--- src/rtl/ldpc_encoder.sv ---
// Systematic (12,6) LDPC encoder with a bit-serial parity accumulator and BPSK LLR mapping.
// Latency 7 cycles from acceptance to done; msg_ready low while encoding, msg_valid ignored then.
module ldpc_encoder #(
  parameter logic [5:0] LLR_MAG = 6'd15
) (
  input  logic        clk,
  input  logic        rst,
  input  logic        msg_valid,
  input  logic [5:0]  msg,
  output logic        msg_ready,
  output logic [11:0] codeword,
  output logic [71:0] lambda,
  output logic        lambda_valid,
  output logic        done
);

  typedef enum logic {
    IDLE = 1'b0,
    ENC  = 1'b1
  } state_t;

  // Clamp keeps the negative mapping away from -32 even with an out-of-range override.
  localparam logic [5:0] MAG     = (LLR_MAG == 6'd0) ? 6'd1 :
                                   (LLR_MAG > 6'd31) ? 6'd31 : LLR_MAG;
  localparam logic [5:0] MAG_NEG = ~MAG + 6'd1;

  state_t      state;
  state_t      state_nxt;
  logic [5:0]  msg_q;
  logic [5:0]  acc;
  logic [5:0]  acc_nxt;
  logic [2:0]  cnt;
  logic        last_bit;
  logic        done_q;
  logic [11:0] cw_nxt;
  logic [71:0] lambda_nxt;

  function automatic logic [5:0] parity_row(input logic [2:0] idx);
    logic [5:0] row;
    case (idx)
      3'd0:    row = 6'b000111;
      3'd1:    row = 6'b001011;
      3'd2:    row = 6'b010101;
      3'd3:    row = 6'b100110;
      3'd4:    row = 6'b011001;
      3'd5:    row = 6'b111000;
      default: row = 6'b000000;
    endcase
    return row;
  endfunction

  // State register
  always_ff @(posedge clk) begin
    if (rst) begin
      state <= IDLE;
    end else begin
      state <= state_nxt;
    end
  end

  // Next-state logic
  always_comb begin
    state_nxt = state;
    case (state)
      IDLE:    if (msg_valid) state_nxt = ENC;
      ENC:     if (cnt == 3'd5) state_nxt = IDLE;
      default: state_nxt = IDLE;
    endcase
  end

  // FSM outputs
  always_comb begin
    msg_ready = (state == IDLE);
    last_bit  = (state == ENC) && (cnt == 3'd5);
  end

  // One message bit per ENC cycle folds its parity row into the accumulator.
  always_comb begin
    acc_nxt = acc;
    if (msg_q[cnt]) begin
      acc_nxt = acc ^ parity_row(cnt);
    end
    cw_nxt = {acc_nxt, msg_q};
  end

  always_comb begin
    lambda_nxt = '0;
    for (int j = 0; j < 12; j++) begin
      lambda_nxt[6*j +: 6] = cw_nxt[j] ? MAG_NEG : MAG;
    end
  end

  always_ff @(posedge clk) begin
    if (rst) begin
      msg_q    <= '0;
      acc      <= '0;
      cnt      <= '0;
      codeword <= '0;
      lambda   <= '0;
      done_q   <= 1'b0;
    end else begin
      done_q <= 1'b0;
      if (state == IDLE) begin
        if (msg_valid) begin
          msg_q <= msg;
          acc   <= '0;
          cnt   <= '0;
        end
      end else begin
        acc <= acc_nxt;
        cnt <= cnt + 3'd1;
        // Results only move on the final bit, so they stay stable between done pulses.
        if (last_bit) begin
          codeword <= cw_nxt;
          lambda   <= lambda_nxt;
          done_q   <= 1'b1;
        end
      end
    end
  end

  assign done         = done_q;
  assign lambda_valid = done_q;

endmodule

--- config.mk ---
export PLATFORM = asap7
export DESIGN_NAME = ldpc_encoder
export DESIGN_NICKNAME = d
export VERILOG_FILES = /design/src/rtl/ldpc_encoder.sv
export SDC_FILE = /design/constraint.sdc
export NUM_CORES = 1
export LEC_CHECK = 0
export BUFFER_PORTS_ARGS = -buffer_cell BUFx4_ASAP7_75t_R
export CORE_UTILIZATION = 54
export CORNER = TC
export CTS_CLUSTER_SIZE = 25
export DETAILED_ROUTE_END_ITERATION = 8
export PLACE_DENSITY = 0.95
export SETUP_SLACK_MARGIN = 2.0
export SYNTH_ARGS = -nofsm -noshare
export SYNTH_HDL_FRONTEND = slang
export SYNTH_SLANG_ARGS = --single-unit
--- constraint.sdc ---
# times in ps, capacitances in fF
create_clock -name clk -period 760 [get_ports clk]
set_clock_uncertainty 5 [all_clocks]
set_input_delay 0 -clock clk [delete_from_list [all_inputs] [get_ports clk]]
set_output_delay 0 -clock clk [all_outputs]
set_load 0.5 [all_outputs]
==> results.md, run 1 <==
Outcome:
- The run finished with clean final reports.

Timing:
- For the pin with the worst max-slew slack, the measured transition is 166 ps.
- The number of slew-limit violations in the final report is 0.
- After routing, the total negative slack on setup checks comes to 0 ps.
- Setup violations remaining at the end of the flow were counted as 0.
- After layout, the minimum clock period comes to 358 ps.
- The worst pin sits at a relative slew slack of 48.1%.
- Setup repair after global routing left no endpoint under its margin.
- The hold violation total from the final report came to 0.
- The worst-case setup margin in the final layout is 402 ps.
- The share of the cycle needed by the critical path after routing is 47.1%.
- The maximum operating frequency is 2790 MHz.

Setup path:
- The endpoint kind of the worst setup timing path is a flip-flop.
- The data required time of the critical path is 802 ps.
- The cell seen most often among critical-path stages is OA21x2.
- Among all stages on the critical path, the largest delay is contributed by DFFHQNx1.
- The critical path goes through INVx1, AND4x2, OA21x2, OA21x2.
- The maximum net fanout on the critical path is 38.
- The critical path start-end classification is reg2reg.
- The buffering stage count on the worst path with inverters included is 1.
- The biggest cell delay along the critical path is 104 ps.
- STA puts the critical path data arrival time at 400 ps.
- The type of origin of the critical path is a flip-flop.
- In this design, the largest share of critical-path delay is due to flip-flops.

CTS:
- The CTS tree is built.
- The H-tree was split into 2 levels.
- The maximum root-to-sink buffer count is 2.
- After clock tree synthesis, the clock-pin slew on the worst setup and hold paths is 39 ps.
- Counting every sink on the clock net gives 42.
- In this run, post-CTS repair resized a total of 0 instances.
- The number of buffers created by CTS is 5.
- At the later pin of the worst-skew pair, clock insertion delay measures 56 ps.
- The clock root buffer master is BUFx2.

Cells and area:
- In the layout the commonest cells are BUFx4, DFFHQNx1, INVx1.
- The number of fillers in the final layout is 287.
- The layout overhead on the synthesized area is 23.7%.
- The library cell used most frequently in the layout, excluding fill and tap cells, is BUFx4.
- For this run, the post-layout net count is 327.
- The final cell count without fillers is 375.
- The proportion of layout cells with a drive suffix above 1 is 57.4%.
- The number of antenna diodes in the final layout is 0.

Power and ir drop:
- For this design the ratio of total power to cell area is 3020 mW/mm2.
- The worst-case IR drop observed on VDD is 0.908 mV.
- For this design the static power due to leakage is 49.0 nW.

GRT:
- For this run the aggregate overflow at the end of global routing stands at 0.
- In the global route stage, overall resource usage came out at 8.07%.
- The first global-routing pass estimated 1020 um of wire.
- Entering global routing, the biggest net connects 39 pins.
- The via count of the first global-routing pass is 2170.

Route:
- The number of iterations in the first detailed-routing pass is 2.
- The number of nets with antenna violations after routing is 0.
- The overall routed net length is 609 um.
- For this block, the initial DRC count from the detailed router was 34.
- The total DRC errors in the routed layout is 0.
- Using the TritonRoute via totals, the vias-per-cell ratio works out to 6.13.
- The routed layout has 2299 vias.
- The wire length per cell is 1.62 um.

Synthesis:
- The post-synthesis instance area is 32.3 um2.
- The count of warnings emitted by yosys is 1.
- The proportion of synthesized chip area in sequential cells is 38.0%.
- The post-synthesis cell type count is 30.
- The number of cells produced by synthesis is 273.
- The largest area contributor in the synthesized netlist is DFFHQNx1.
- The number of nets handed over by synthesis was 282.
- The per-instance average area after synthesis is 0.118 um2.
- Summed over its instances, the top area cell type makes up 38.0% of the synthesized netlist area.
- After synthesis, the cell types taking the most area are DFFHQNx1, BUFx2, OA211x2, NAND2x1, OA21x2.
- In this run, synthesis produced a sequential element count of 42.

Flow run:
- The tool flagged a number of max-cap violations equal to 0.

Floorplanning:
- The number of top-level design ports is 96.
- The initial utilization of the core area, before any placement, comes to 55.6%.
- The row count is 28.
- The chip height is 9.73 um.
- After floorplanning, the core was sized to cover 58.0 um2.
- The x dimension of the die is 9.73 um.
- The floorplan step defined a die boundary enclosing 94.6 um2.

Placement:
- The estimated wirelength of the detail-placed design is 457 um.
- At the placement stage, the worst setup path has a slack of 415 ps.
- The last weighted congestion value of the routability-driven placer is 0.503.
- The count of buffers added on input and output ports is 95.
- The number of placed cells counting well taps is 351.

Min path:
- The class of the most critical hold timing path is in2reg.
-- metrics by stage --
| step | total power, mW | cell area, um2 | hold slack, ps | utilization, % |
|---|---|---|---|---|
| 2_1_floorplan | 0.0807 | 32.3 | 14.4 | - |
| 6_report | 0.121 | 39.9 | 7.70 | 68.8 |
| 5_1_grt | 0.123 | 39.9 | 5.18 | 68.8 |
| 3_5_place_dp | 0.0822 | 37.9 | 34.3 | 65.4 |
| 3_3_place_gp | 0.0821 | 37.9 | 33.3 | 65.4 |
| 4_1_cts | 0.121 | 39.9 | 7.35 | 68.8 |
-- tightest hold or removal path: stages --
cell and delay [ps]:
BUFx2 15, BUFx4 24, BUFx2 18, OA211x2 30
-- kinds of logic (layout without fill, tap and decap cells) --
group	Yosys count	count (layout)	synth area share [%]
fa+ha+maj	1	1	0.452
compound gates	58	58	20.1
xor+xnor	3	3	1.58
buf+inv	110	156	23.1
simple gates	59	59	16.8
flops	42	42	38.0
-- where the power goes --
part	total [mW]	internal, mW	switching [mW]
registers	0.0691	0.0664	0.00266
clock network	0.0398	0.0183	0.0215
logic	0.0116	0.00615	0.00542
total	0.121	0.0908	0.0296
-- routing by layer --
metal / track usage, % / vias to the layer above / routed length, um
M7: 0 / - / 0
M4: 3.42 / 59 / 60
M3: 15.3 / 183 / 290
M5: 2.99 / 0 / 33
M1: - / 902 / -
M2: 17.7 / 1155 / 225
M6: 0 / 0 / 0
-- state kept, by name (all words and copies together) (netlist names) --
signal	count
lambda	14
acc	6
cnt	3
done	1
msg_q	6
state	1
codeword	11
-- synth_stat cells, drive strengths merged --
| master | n |
|---|---|
| OA31 | 1 |
| AND3 | 4 |
| OR4 | 3 |
| DFFHQN | 42 |
| NOR2 | 8 |
| XNOR2 | 1 |
| AO21 | 6 |
| AND2 | 4 |
| OR3 | 4 |
| OA211 | 23 |
| OR2 | 7 |
| INV | 37 |
| AND4 | 4 |
| BUF | 73 |
| AOI211 | 1 |
| OA21 | 18 |
| MAJ | 1 |
| NOR3 | 1 |
| OAI21 | 1 |
| AOI21 | 8 |
| XOR2 | 2 |
| NAND2 | 24 |
-- path summary, 6_finish.rpt --
check / cells after the start / from / slack (ps) / to
worst max-delay path: 4 / state$_SDFF_PP0_ / 402 / lambda[39]$_SDFFE_PP0P_
worst min-delay path: 4 / msg[0] / 8 / msg_q[0]$_SDFFE_PP0P_
worst max register to register: 4 / state$_SDFF_PP0_ / 402 / lambda[39]$_SDFFE_PP0P_
worst min register to register: 1 / acc[1]$_SDFFE_PP0P_ / 59 / acc[1]$_SDFFE_PP0P_
-- layout make-up --
type                            instances  area, um2  area share (%)
Clock buffer                            7      0.773            1.94
Clock inverter                          1     0.0729           0.183
Inverter                               37       1.75            4.38
Multi-Input combinational cell        121       12.6            31.5
Sequential cell                        42       12.2            30.7
Tap cell                               56       1.63            4.09
Timing Repair Buffer                  111       10.9            27.2
-- repair_timing --
item | in CTS | in global routing
setup endpoints to repair | 0 | 0
hold buffers | 16 | 0
hold endpoints to repair | 22 | 0
setup buffers | 0 | 0
No activity file was read; power rests on OpenSTA's default activity.
==> inputs of run 2 (changes only) <==
--- a/config.mk
+++ b/config.mk
@@ -6,11 +6,11 @@
 export NUM_CORES = 1
 export LEC_CHECK = 0
 export BUFFER_PORTS_ARGS = -buffer_cell BUFx4_ASAP7_75t_R
-export CORE_UTILIZATION = 54
+export CORE_UTILIZATION = 50
 export CORNER = TC
 export CTS_CLUSTER_SIZE = 25
 export DETAILED_ROUTE_END_ITERATION = 8
-export PLACE_DENSITY = 0.95
+export PLACE_DENSITY = 0.9
 export SETUP_SLACK_MARGIN = 2.0
 export SYNTH_ARGS = -nofsm -noshare
 export SYNTH_HDL_FRONTEND = slang
==> constraint.sdc (replaced) <==
# times in ps, capacitances in fF
create_clock -name clk -period 355 [get_ports clk]
set_clock_uncertainty 5 [all_clocks]
set_input_delay 0 -clock clk [delete_from_list [all_inputs] [get_ports clk]]
set_output_delay 0 -clock clk [all_outputs]
set_load 0.5 [all_outputs]
==> run 2 against run 1 <==
Against the previous run: sequential share of layout area is 0.22 points lower; sequential power is 110% higher; non-clock buffer count is 3 higher; highest routed layer unchanged; routed wire length is 2.3% lower.
==> results.md, run 2 (synthesis gave the netlist of run 1 again) <==
Cells and area:
- For this run, the number of standard cells in the final layout without fillers is 380.
- Counting the fill cells in the layout gives 313.
- Compared with the post-synthesis result, the final layout area differs by 24.6%.
- After the last flow step, the layout net total stands at 330.
- In the layout the commonest cells are BUFx4, DFFHQNx1, INVx1.
- The register ranked first by flip-flop count is lambda.
- In the final layout, the registers with the most flip-flops are lambda: 14 flops, codeword: 11 flops.
- The register with the most flip-flops in the layout has 14 of them.
- The proportion of layout cells with a drive suffix above 1 is 57.8%.
- The commonest non-fill, non-tap cell in the layout is BUFx4.
- 0 antenna diodes ended up in the layout.

CTS:
- The cell sitting at the root of the clock tree is a BUFx2.
- The clock net in this run drives a total of 42 sinks.
- After clock tree synthesis, the setup repair step added 0 buffers.
- The maximum root-to-sink buffer count is 2.
- The depth of the CTS H-tree is 2.
- The number of buffers created by CTS is 5.
- The CTS tree is built.
- Clock latency on the worst-skew pair, taken at its later pin, is 54 ps.
- Clock-pin slew was measured on the worst setup and hold paths at 37 ps.
- The post-cts gate resize count is 0.

Timing:
- In the final timing run, aggregate negative setup slack is 0 ps.
- The share of the cycle needed by the critical path after routing is 84.4%.
- The post-route minimum period is 300 ps.
- The hold violation total from the final report is 0.
- The number of slew-limit violations in the final report is 0.
- The worst max-slew margin expressed relative to the limit is 50.0%.
- For the pin with the worst max-slew slack, the measured transition is 160 ps.
- Static timing analysis puts the maximum clock frequency at 3340 MHz.
- Setup repair after global routing left no endpoint under its margin.
- The final-report setup violation count is 0.

Route:
- The total DRC errors in the routed layout is 0.
- The wire length per cell is 1.57 um.
- The number of nets with antenna violations after routing is 0.
- In the routed layout, each cell is associated on average with a via count of 5.97.
- The total M4 wirelength after detailed routing is 79 um.
- Summed over all nets, wire length on M3 after detailed routing comes to 276 um.
- The M2 wire length is 202 um.
- The pre-antenna-repair detailed-routing pass consisted of 2 iterations.
- The routed layout has 2270 vias.
- For this block, the routed nets add up to 595 um of wire.
- The detailed router finished its first iteration with 58 violations.

GRT:
- The via count of the first global-routing pass is 2132.
- The total grt overflow is 0.
- The first global-routing pass estimated 921 um of wire.
- Entering global routing, the biggest net connects 28 pins.
- Global routing consumed, over all layers together, 7.13% of the routing resources.

Setup path:
- The maximum net fanout on the critical path is 15.
- The largest single stage delay on the critical path is 104 ps.
- Data on the critical path is required at its endpoint by 402 ps.
- At the worst endpoint, the arrival time is 347 ps.
- Counting cells, the worst reg-to-reg path comes to 6.
- The worst setup path is launched from a flip-flop.
- The critical path in this run is classified as reg2reg.
- The register-to-register path setup slack is 55 ps.
- The cell at the slowest stage of the critical path is DFFHQNx1.
- The endpoint identified for the worst register-to-register timing path is lambda[69]$_SDFFE_PP0P_.
- The number of buffers and inverters on the critical path is 1.
- The signal on the critical path passes through INVx1, OR4x2, NAND2x1, XNOR2x1, NAND2x1, OA211x2.
- The launch instance of the worst register-to-register path is cnt[1]$_SDFFE_PP0P_.
- The critical path's top delay family is flip-flops.
- The cell seen most often among critical-path stages is NAND2x1.
- STA classifies the critical path endpoint as a flip-flop.

Min path:
- The class of the most critical hold timing path is in2reg.
- The worst hold path begins at msg[5].
- The worst hold path passes through 4 cells.
- The end of the worst hold path is msg_q[5]$_SDFFE_PP0P_.

Placement:
- The number of placed cells counting well taps is 356.
- The number of port buffers is 95.
- The wire-length estimate of the detail-placed layout is 461 um.
- The last weighted congestion value of the routability-driven placer is 0.533.

Floorplanning:
- The number of top-level design ports is 96.
- The initial core utilization is 51.5%.
- Measured along the x axis, the die boundary spans 10.0 um.
- The area of the die is 101 um2.
- The core region is 62.6 um2.
- After floorplanning, the core was divided into 29 placement rows.
- The floorplan step set the die height to 10.0 um.

Flow run:
- The tool flagged a number of max-cap violations equal to 0.

Power and ir drop:
- The worst-case IR drop observed on VDD is 1.81 mV.
- The leakage power is 49.6 nW.
- In this run the power density over the cells is 6230 mW/mm2.

Outcome:
- The flow ran to the end, and the final reports show no timing, DRC or antenna violations.
run 2: cell types whose count changed in the layout (fill, tap and decap cells not counted):
cell,delta
BUFx10,-1
BUFx2,+1
INVx3,-1
BUFx4f,+1
BUFx3,+2
BUFx6f,+1
run 2: power breakdown:
part / internal [mW] / switching, mW
sequential: 0.142 / 0.00462
combinational: 0.0134 / 0.0126
clock: 0.0339 / 0.0434
run 2: worst max-delay path by stage:
stage	start	end	slack [ps]	depth (start not counted)
final	cnt[1]$_SDFFE_PP0P_	lambda[69]$_SDFFE_PP0P_	55	6
after global routing	cnt[0]$_SDFFE_PP0P_	lambda[21]$_SDFFE_PP0P_	48	6
after CTS	cnt[0]$_SDFFE_PP0P_	codeword[9]$_SDFFE_PP0P_	57	5
after detailed placement	cnt[1]$_SDFFE_PP0P_	lambda[69]$_SDFFE_PP0P_	62	6
after global placement	cnt[1]$_SDFFE_PP0P_	acc[0]$_SDFFE_PP0P_	67	6
after floorplan	state$_SDFF_PP0_	codeword[5]$_SDFFE_PP0P_	103	5
run 2: layer usage:
metal	vias up	track usage [%]	share of wire [%]
M1	908	-	-
M2	1148	13.6	34
M3	165	14.0	46
M4	49	3.92	13
M5	0	3.49	6.2
M6	0	0	0
M7	-	0	0
run 2: worst min-delay path: stages:
cell and delay (ps):
BUFx2 15, BUFx4 24, BUFx2 18, OA211x2 30
run 2: per-stage QoR:
stage	util [%]	total power [mW]	area [um2]	setup slack, ps	hold slack, ps
2_1_floorplan	-	0.173	32.3	103	14.4
4_1_cts	64.2	0.251	40.2	57.4	7.20
3_5_place_dp	61.2	0.176	38.3	62.2	34.0
3_3_place_gp	61.2	0.176	38.3	67.5	34.1
5_1_grt	64.2	0.256	40.2	48.0	4.80
6_report	64.2	0.250	40.2	55.5	8.56
run 2: cell type report:
class | instances | area [um2] | area share [%]
Sequential cell | 42 | 12.2 | 30.5
Timing Repair Buffer | 114 | 11.2 | 27.8
Inverter | 37 | 1.75 | 4.35
Tap cell | 58 | 1.69 | 4.21
Multi-Input combinational cell | 121 | 12.6 | 31.3
Clock buffer | 8 | 0.758 | 1.89
run 2: what timing repair did:
action,in CTS,in global routing
setup endpoints to repair,0,0
hold buffers,16,0
endpoints found under the hold margin,21,0
==> inputs of run 3 (changes only) <==
--- a/config.mk
+++ b/config.mk
@@ -6,11 +6,11 @@
 export NUM_CORES = 1
 export LEC_CHECK = 0
 export BUFFER_PORTS_ARGS = -buffer_cell BUFx4_ASAP7_75t_R
-export CORE_UTILIZATION = 50
+export CORE_UTILIZATION = 46
 export CORNER = TC
 export CTS_CLUSTER_SIZE = 25
 export DETAILED_ROUTE_END_ITERATION = 8
-export PLACE_DENSITY = 0.9
+export PLACE_DENSITY = 0.88
 export SETUP_SLACK_MARGIN = 2.0
 export SYNTH_ARGS = -nofsm -noshare
 export SYNTH_HDL_FRONTEND = slang
==> constraint.sdc (replaced) <==
# times in ps, capacitances in fF
create_clock -name clk -period 260 [get_ports clk]
set_clock_uncertainty 5 [all_clocks]
set_input_delay 0 -clock clk [delete_from_list [all_inputs] [get_ports clk]]
set_output_delay 0 -clock clk [all_outputs]
set_load 0.5 [all_outputs]
==> run 3 against run 2 <==
Against the previous run: global-route usage decreased by 0.33 points; die area increased by 6.9%; largest power group unchanged; sequential share of layout area decreased by 0.98 points; clock power increased by 37%; via count increased by 1.9%; final cell count increased by 4.2%; the run now ends with setup timing unresolved.
==> results.md, run 3 (synthesis gave the netlist of run 1 again) <==
CTS:
- In this run the clock root is driven by a BUFx2.
- The clock edge transition at the registers on the reported setup and hold paths is 41 ps.
- The clock latency reported for the late side of the worst-skew pair is 56 ps.
- The CTS tree is built.
- The H-tree was split into 2 levels.
- The total number of clock tree sinks is 42.
- The maximum root-to-sink buffer count is 2.
- The number of buffers created by CTS is 5.

GRT:
- Entering global routing, the biggest net connects 33 pins.
- The global-route wire length before repair is 970 um.
- For this run the aggregate overflow at the end of global routing stands at 0.
- The overall track demand over capacity in global routing is 6.80%.
- The via count of the first global-routing pass is 2109.

Min path:
- The min-delay analysis places its worst path in the category in2reg.

Power and ir drop:
- The internal power consumption is 259 uW.
- The maximum vdd drop is 2.05 mV.
- In this run, the clock network consumes 30.4% of the power.
- The power per cell area is 8370 mW/mm2.
- The switching fraction of total power is 25.5%.
- The combinational share of power is 12.4%.
- The part of the power in registers is 57.2%.
- The reported net switching power is 88.8 uW.
- The analysis attributes to cell leakage a power of 52.0 nW.

Route:
- The wire length per cell is 1.54 um.
- Wire segments on M4 add up to 47 um in the final route.
- The overall routed net length is 610 um.
- The routed wire length on M3 is 291 um.
- For this run, the detailed router's first-pass iteration total came to 3.
- For this run, design rule violations remaining after detail routing come to 0.
- The M2 wire length is 233 um.
- The total vias in the final route is 2313.
- The DRC marker count from the first detailed-route iteration is 40.
- Once detail routing completed, the nets flagged for antenna violations numbered 0.
- Dividing the detail-routed via count by the number of cells gives 5.84.

Cells and area:
- The core utilization of the finished layout is 61.7%.
- The register with the most flip-flops in the layout has 14 of them.
- In the layout the commonest cells are BUFx4, DFFHQNx1, INVx1.
- The finished cells cover 41.6 um2.
- In the final layout, the registers with the most flip-flops are lambda: 14 flops, codeword: 11 flops.
- The repair_antennas step left the layout with diodes totalling 0.
- Cells with a size suffix above 1 make up 59.8% of the layout.
- The final layout net count is 344.
- The commonest non-fill, non-tap cell in the layout is BUFx4.
- The area growth from synthesis to layout is 28.9%.
- Ranked by flip-flop count, first place goes to lambda.

Timing:
- Setup repair after global routing could not meet its margin everywhere.
- Measured against its own limit, the worst slew margin works out to 66.5%.
- The number of slew-limit violations in the final report is 0.
- Setup violations remaining at the end of the flow were counted as 1.
- In the finished design, the share of the clock period the worst path needs comes to 100%.
- The worst-case setup margin in the final layout is -0.830 ps.
- The setup TNS is -0.830 ps.
- The maximum operating frequency is 3830 MHz.
- The worst-margin pin slew is 107 ps.
- The post-route minimum period is 261 ps.
- The hold violation total from the final report is 0.
- Hold is met by 4.80 ps.

Setup path:
- The cell seen most often among critical-path stages is NAND2x1.
- The worst setup path is of the reg2reg kind.
- Of all nets on the critical path, the largest fanout is 7.
- The worst setup path is captured at a flip-flop.
- Traced cell by cell, the critical path runs through BUFx3, OR4x1, NAND2x1, XNOR2x1, NAND2x1, OA211x2.
- The slowest stage of the critical path is the DFFHQNx2 cell.
- The biggest cell delay along the critical path is 82 ps.
- The type of origin of the critical path is a flip-flop.
- The data arrival at the endpoint of the critical path is 309 ps.
- The data required time of the critical path is 308 ps.

Floorplanning:
- Measured along the y axis, the die boundary spans 10.4 um.
- The area of the die is 108 um2.
- The core outline area is 67.4 um2.
- The row count is 30.
- The initial core utilization is 47.9%.
- The number of top-level design ports is 96.
- In this run the horizontal extent of the chip is 10.4 um.

Placement:
- Once placement finished, the instance area stood at 39.0 um2.
- In this run the tool buffered the top-level ports with 95 buffer cells.
- Routability-driven placement finished with a final weighted congestion of 0.492.
- Summed over all nets, the half-perimeter wirelength after detailed placement is 460 um.

Flow run:
- The reported max-cap violation count is 0.

Outcome:
- The flow ran to the end, but the final reports show violations.
- The final reports fail on setup timing.
==> run 3: power by group through the flow <==
stage | registers, mW | logic (mW) | clock network [mW]
2_1_floorplan | 0.208 | 0.0282 | 0
3_3_place_gp | 0.208 | 0.0351 | 0
3_5_place_dp | 0.208 | 0.0356 | 0
4_1_cts | 0.199 | 0.0401 | 0.106
5_1_grt | 0.199 | 0.0447 | 0.112
6_report | 0.199 | 0.0430 | 0.106
==> run 3: final cells by class <==
class | instances | area (um2)
repair buffers | 128 | 12.5
inverters | 37 | 1.75
flip-flops and latches | 42 | 12.3
clock buffers | 7 | 0.642
multi-input cells | 121 | 12.6
fillers | 357 | 25.8
well taps | 60 | 1.75
clock inverters | 1 | 0.102
==> run 3: path summary, 6_finish.rpt <==
path	start	endpoint	slack (ps)	cells after the start
max	cnt[1]$_SDFFE_PP0P_	lambda[69]$_SDFFE_PP0P_	-0.8	6
min	msg[2]	msg_q[2]$_SDFFE_PP0P_	5	4
max reg2reg	cnt[1]$_SDFFE_PP0P_	lambda[69]$_SDFFE_PP0P_	-0.8	6
min reg2reg	acc[1]$_SDFFE_PP0P_	acc[1]$_SDFFE_PP0P_	59	1
==> run 3: critical path: cells and delay by family (launching register included) <==
| family | cells | cell delay (ps) |
|---|---|---|
| compound gates | 1 | 37 |
| xor+xnor | 1 | 26 |
| buf+inv | 1 | 32 |
| flops | 1 | 82 |
| simple gates | 3 | 74 |
==> run 3: per-stage QoR <==
step | worst slack [ps] | instances | power, mW
floorplan | 8.07 | 273 | 0.236
global placement | 3.48 | 365 | 0.243
detailed placement | -0.175 | 365 | 0.244
CTS | 2.23 | 390 | 0.345
global route | -5.01 | 396 | 0.356
finish | -0.830 | 396 | 0.348
==> run 3: what timing repair did <==
item / in CTS / in global routing
hold buffers: 16 / 1
pin swaps: 1 / 5
endpoints found under the setup margin: 7 / 7
resized for setup: 1 / 1
setup buffers: 1 / 5
hold endpoints to repair: 21 / 1
==> run 3: layer usage <==
metal	vias to the layer above	part of all wire (%)	GRT usage [%]
M7	-	0	0
M3	157	48	13.1
M2	1160	38	15.0
M6	0	0	0
M5	0	6.1	2.82
M1	936	-	-
M4	60	7.7	2.23
